**config.mk**
```make
export PLATFORM = ihp-sg13g2
export DESIGN_NAME = serial_accum
export DESIGN_NICKNAME = d
export VERILOG_FILES = /design/src/rtl/serial_accum_pkg.sv /design/src/rtl/serial_accum_carry_cell.sv /design/src/rtl/serial_accum.sv
export SDC_FILE = /design/constraint.sdc
export NUM_CORES = 1
export LEC_CHECK = 0
export BUFFER_PORTS_ARGS = -buffer_cell sg13g2_buf_2
export CELL_PAD_IN_SITES_DETAIL_PLACEMENT = 0
export CELL_PAD_IN_SITES_GLOBAL_PLACEMENT = 1
export CORE_AREA = 24 24 87 90
export DETAILED_ROUTE_END_ITERATION = 16
export DIE_AREA = 0 0 111 114
export PLACE_DENSITY_LB_ADDON = 0.3
export SYNTH_ARGS = -nofsm -noshare
export SYNTH_HDL_FRONTEND = slang
export SYNTH_SLANG_ARGS = --single-unit
export TNS_END_PERCENT = 1
```
**constraint.sdc**
```tcl
create_clock -name clk -period 1 [get_ports clk]
set_clock_uncertainty 0.1 [all_clocks]
set_input_delay 0.05 -clock clk [delete_from_list [all_inputs] [get_ports clk]]
set_output_delay 0.05 -clock clk [all_outputs]
set_load 0.1 [all_outputs]
```
**src/rtl/serial_accum_pkg.sv**
```systemverilog
// Shared types and constants for the bit-serial accumulator.
package serial_accum_pkg;

    localparam int unsigned DEFAULT_WIDTH = 32'd4;

    typedef enum logic [1:0] {
        IDLE  = 2'd0,
        SHIFT = 2'd1,
        DONE  = 2'd2
    } state_e;

    function automatic logic full_add_sum(input logic a, input logic b, input logic c);
        return a ^ b ^ c;
    endfunction

endpackage

```
**src/rtl/serial_accum_carry_cell.sv**
```systemverilog
// JK carry flip-flop of the serial adder: J=a&b sets, K=~(a|b) resets, otherwise holds.
module carry_cell (
    input  logic clk,
    input  logic rst,
    input  logic sclr,
    input  logic en,
    input  logic a,
    input  logic b,
    output logic q
);

    logic j_s;
    logic k_s;
    logic q_d;
    logic q_q;

    // JK next-state with synchronous clear taking priority over the shift enable
    always_comb begin
        j_s = a & b;
        k_s = ~(a | b);
        q_d = q_q;
        if (sclr) begin
            q_d = 1'b0;
        end else if (en) begin
            q_d = (j_s & ~q_q) | (~k_s & q_q);
        end else begin
            q_d = q_q;
        end
    end

    // Carry register
    always_ff @(posedge clk or negedge rst) begin
        if (!rst) begin
            q_q <= 1'b0;
        end else begin
            q_q <= q_d;
        end
    end

    assign q = q_q;

endmodule

```
**src/rtl/serial_accum.sv**
```systemverilog
// Bit-serial accumulator: shifts one operand bit pair per cycle through a JK carry
// cell, adding one WIDTH-bit addend per accepted start command.
module serial_accum
    import serial_accum_pkg::*;
#(
    parameter int unsigned WIDTH = DEFAULT_WIDTH
) (
    input  logic             clk,
    input  logic             rst,
    input  logic             start,
    input  logic             clr,
    input  logic [WIDTH-1:0] din,
    output logic [WIDTH-1:0] acc,
    output logic             cout,
    output logic             busy,
    output logic             done
);

    localparam int unsigned CW = (WIDTH > 32'd1) ? $clog2(WIDTH) : 32'd1;
    localparam logic [CW-1:0] CNT_LAST = CW'(WIDTH - 32'd1);

    state_e           state_q;
    state_e           state_d;
    logic [WIDTH-1:0] acc_q;
    logic [WIDTH-1:0] acc_d;
    logic [WIDTH-1:0] add_q;
    logic [WIDTH-1:0] add_d;
    logic [CW-1:0]    cnt_q;
    logic [CW-1:0]    cnt_d;
    logic             ready_s;
    logic             clear_s;
    logic             accept_s;
    logic             shift_s;
    logic             carry_s;
    logic             sum_s;
    logic             busy_s;
    logic             done_s;

    // Command decode: clr wins over start, and both only count outside SHIFT
    always_comb begin
        ready_s  = (state_q == IDLE) || (state_q == DONE);
        clear_s  = ready_s && clr;
        accept_s = ready_s && !clr && start;
        shift_s  = (state_q == SHIFT);
        sum_s    = full_add_sum(acc_q[0], add_q[0], carry_s);
    end

    carry_cell u_carry (
        .clk  (clk),
        .rst  (rst),
        .sclr (clear_s | accept_s),
        .en   (shift_s),
        .a    (acc_q[0]),
        .b    (add_q[0]),
        .q    (carry_s)
    );

    // State register
    always_ff @(posedge clk or negedge rst) begin
        if (!rst) begin
            state_q <= IDLE;
        end else begin
            state_q <= state_d;
        end
    end

    // Next-state logic; the unused encoding falls back to IDLE
    always_comb begin
        state_d = IDLE;
        case (state_q)
            IDLE, DONE: begin
                if (accept_s) begin
                    state_d = SHIFT;
                end else begin
                    state_d = IDLE;
                end
            end
            SHIFT: begin
                if (cnt_q == CNT_LAST) begin
                    state_d = DONE;
                end else begin
                    state_d = SHIFT;
                end
            end
            default: state_d = IDLE;
        endcase
    end

    // Status outputs decoded from registered state only
    always_comb begin
        busy_s = 1'b0;
        done_s = 1'b0;
        case (state_q)
            SHIFT:   busy_s = 1'b1;
            DONE:    done_s = 1'b1;
            default: begin
                busy_s = 1'b0;
                done_s = 1'b0;
            end
        endcase
    end

    // Datapath next-state: load on accept, rotate sum bits in while shifting
    always_comb begin
        acc_d = acc_q;
        add_d = add_q;
        cnt_d = cnt_q;
        if (clear_s) begin
            acc_d = '0;
        end else if (accept_s) begin
            add_d = din;
            cnt_d = '0;
        end else if (shift_s) begin
            acc_d = {sum_s, acc_q[WIDTH-1:1]};
            add_d = {1'b0, add_q[WIDTH-1:1]};
            cnt_d = cnt_q + CW'(1);
        end else begin
            acc_d = acc_q;
            add_d = add_q;
            cnt_d = cnt_q;
        end
    end

    // Datapath registers
    always_ff @(posedge clk or negedge rst) begin
        if (!rst) begin
            acc_q <= '0;
            add_q <= '0;
            cnt_q <= '0;
        end else begin
            acc_q <= acc_d;
            add_q <= add_d;
            cnt_q <= cnt_d;
        end
    end

    assign acc  = acc_q;
    assign cout = carry_s;
    assign busy = busy_s;
    assign done = done_s;

endmodule
```
==> flow_metrics.py <==
metrics = {
    "drt": {
        "wl_metal2_um": 1040,
        "viasPerCell": 5.39,
        "num_vias": 496,
        "wl_um": 2050,
        "dr_wl_metal3_um": 1020,
        "ant_nets": 0,
        "drt_pass1_iterations": 4,
        "initialDrtViolationCount": 14,
        "wl_metal4_um": 0,
        "wire_per_inst_um": 22.3,
        "drc_errors": 0,
    },
    "power": {
        "p_leak_nw": 153,
        "p_comb_share_pct": 43.7,
        "p_switching_mw": 0.753,
        "p_per_area_mw_per_mm2": 1470,
        "swShare_pct": 34.5,
        "max-vdd-ir-drop_mv": 9.26,
        "clock_power_share_pct": 7.6,
        "fin_total_pwr_mw": 2.18,
        "seq_power_share_pct": 48.7,
        "internal_power_mw": 1.43,
    },
    "worst_setup_path": {
        "r2r_slack_ps": 90,
        "cp_cell_sequence": "buf_2 -> nor2_1 -> buf_4",
        "crit_fanout": 8,
        "cp.required_ps": 850,
        "crit_path_max_incr_delay_ps": 230,
        "slowest_stage": "dfrbpq_2",
        "r2r_start": "state_q[1]",
        "cp-end-kind": "output port",
        "crit_arrival_ps": 770,
        "reg2regPathDepth": 4,
        "cp_top_family": "buffers and inverters",
        "rr_endpoint": "add_q[2]",
        "start_kind": "register",
        "crit_type": "reg2out",
        "path_buf_inv": 2,
    },
    "global_route": {
        "grt_pass1_wl_um": 3430,
        "grt_max_degree": 9,
        "grt_pass1_vias": 563,
        "grt_use_total_pct": 2.55,
        "overflow": 0,
        "antenna_found_initial": 0,
    },
    "synthesis": {
        "syn-num-nets": 74,
        "syn_area_mm2": 0.00118,
        "syn_inst": 66,
        "synth-compound-area-share_pct": 10.4,
        "synth_top_area_share_pct": 53.8,
        "ys_seq_area_share_pct": 53.8,
        "synth_simple_gate_area_share_pct": 19.8,
        "synth_comb_area_leader": "simple AND/OR/NAND/NOR gates",
        "synthesis.yosys.warnings": 1,
        "synth_xor_area_share_pct": 3.68,
        "ys_seq_elements": 13,
        "synthTopCellsByArea": "dfrbpq_1 54%, mux2_1 7.7%, and2_1 4.6%, o21ai_1 3.8%, inv_1 2.8%",
        "ys.flop_type": "dfrbpq_1",
        "synth_cell_types": 25,
        "synthMuxAreaShare_pct": 7.66,
        "synth_top_cell_by_area": "dfrbpq_1",
        "syn_avg_cell_area_um2": 18.0,
    },
    "layout": {
        "drive_gt1_share_pct": 27.2,
        "areaGrowthSynthToFinish_pct": 25.0,
        "antenna_cells": 0,
        "stdcell_area_mm2": 0.00148,
        "layout.cells.non_filler": 92,
        "fin_nets": 101,
    },
    "timing": {
        "maxSlewViolCount": 0,
        "min_period_over_period_pct": 91.6,
        "clock.fmax_mhz": 1090,
        "setup_viol": 0,
        "period_needed_ps": 916,
        "hold_ws_ps": 16.8,
        "relSlewSlack_pct": 91.4,
        "tightest_slew_ps": 215,
        "hold_viol_final": 0,
        "drv_fanout": 0,
        "rsz0062_at_grt": "false",
    },
    "cts": {
        "clk_latency_ps": 170,
        "cts.sinks": 13,
        "root_buffer": "buf_2",
        "clock_tree.buffer_depth": 2,
        "cts_buffers": 3,
        "path_clk_slew_ps": 70,
        "htreeDepth": 1,
        "cts_tree": "built",
    },
    "floorplanning": {
        "core_area_mm2": 0.00380,
        "pin_count": 15,
        "chipWidth_um": 111,
        "n_tap_cell": 0,
        "dieHeight_um": 114,
        "start_util_pct": 31.2,
        "die-area_mm2": 0.0127,
        "rows": 16,
    },
    "hold_path": {
        "min_from": "start",
        "hp-class": "in2reg",
        "hold_path_depth": 3,
        "hold_end": "state_q[0]",
    },
    "place": {
        "dpl_cell_area_mm2": 0.00138,
        "io_buffer_count": 14,
        "gp_congestion": 0.489,
        "dp_cells": 84,
        "dpl.hpwl_um": 1660,
    },
    "flow_run": {
        "drv_cap": 0,
    },
    "outcome": {
        "status": "complete, no violations",
    },
}
[flip-flops by register name, indices dropped and copies added (netlist names)]
name,count
cnt_q,2
u_carry.q,1
acc,4
state_q,2
add_q,4
[power groups by stage]
stage / Sequential, mW / Clock [mW] / Combinational, mW
6_report: 1.06 / 0.167 / 0.953
3_3_place_gp: 1.07 / 0 / 0.927
3_5_place_dp: 1.08 / 0 / 0.929
2_1_floorplan: 1.21 / 0 / 0.523
4_1_cts: 1.06 / 0.174 / 0.949
5_1_grt: 1.08 / 0.199 / 1.05
[cell usage after synthesis, types with 2 or more instances]
cell type and instances:
and2_1 6, a221oi_1 2, dfrbpq_1 13, inv_1 6, or3_1 2, mux2_1 5, a21oi_1 3, nand2_1 3
and3_1 2, a22oi_1 2, o21ai_1 5, nor2_1 3, xnor2_1 2
[logic make-up after synthesis]
group / after synthesis
AO/OA/AOI/OAI: 12
XOR/XNOR: 3
buffers and inverters: 9
flip-flops: 13
multiplexers: 5
AND/OR/NAND/NOR: 24
[routing by layer]
metal   global-route usage (%)  vias to the layer above  share of wire, %
Metal4                       0                        0                 0
Metal3                    4.52                        0                50
Metal5                       0                        -                 0
Metal1                       -                      284                 -
Metal2                    5.82                      212                50
[layout by cell type, fill, tap and decap left out, drive strengths merged]
cell	instances
a221oi	2
xnor2	2
o21ai	5
a22oi	2
mux2	5
buf	24
and3	2
xor2	1
nor2	4
nand3b	1
dfrbpq	13
or3	2
nand3	1
nand2	4
nor2b	1
dlygate4sd3	3
inv	8
and2	6
a21oi	3
or2	1
nand2b	2
[through the flow]
step	utilization, %	worst slack [ps]	setup TNS, ps
floorplan	-	-69.1	-69.1
global placement	36.2	106	0
detailed placement	36.2	87.9	0
CTS	38.5	8.42	0
global route	38.9	12.5	0
finish	38.9	84.4	0
[timing repair]
item / 4_1_cts / 5_1_grt
resized for setup: 2 / 3
setup buffers: 0 / 1
setup endpoints to repair: 2 / 3
endpoints found under the hold margin: 6 / 0
hold buffers: 3 / 0
[worst max-delay path by stage]
stage / endpoint / cells after the start / slack (ps) / startpoint
5_1_grt: busy / 4 / 10 / state_q[1]
6_report: done / 3 / 80 / state_q[0]
2_1_floorplan: done / 2 / -70 / state_q[0]
3_5_place_dp: cnt_q[1] / 4 / 90 / state_q[0]
4_1_cts: done / 3 / 8 / state_q[0]
3_3_place_gp: cnt_q[1] / 4 / 110 / state_q[0]
[worst register-to-register path, stage by stage (launching register included)]
cell and delay, ps:
dfrbpq_1 220, nand2b_2 120, buf_1 90, mux2_1 160
mux2_1 110
[layout make-up]
type | instances | area (um^2)
Fill cell | 246 | 2320
Timing Repair Buffer | 24 | 272
Multi-Input combinational cell | 44 | 492
Sequential cell | 13 | 640
Inverter | 7 | 43.5
Clock inverter | 1 | 5.44
Clock buffer | 3 | 27.2
(Power assumes the default switching activity.)
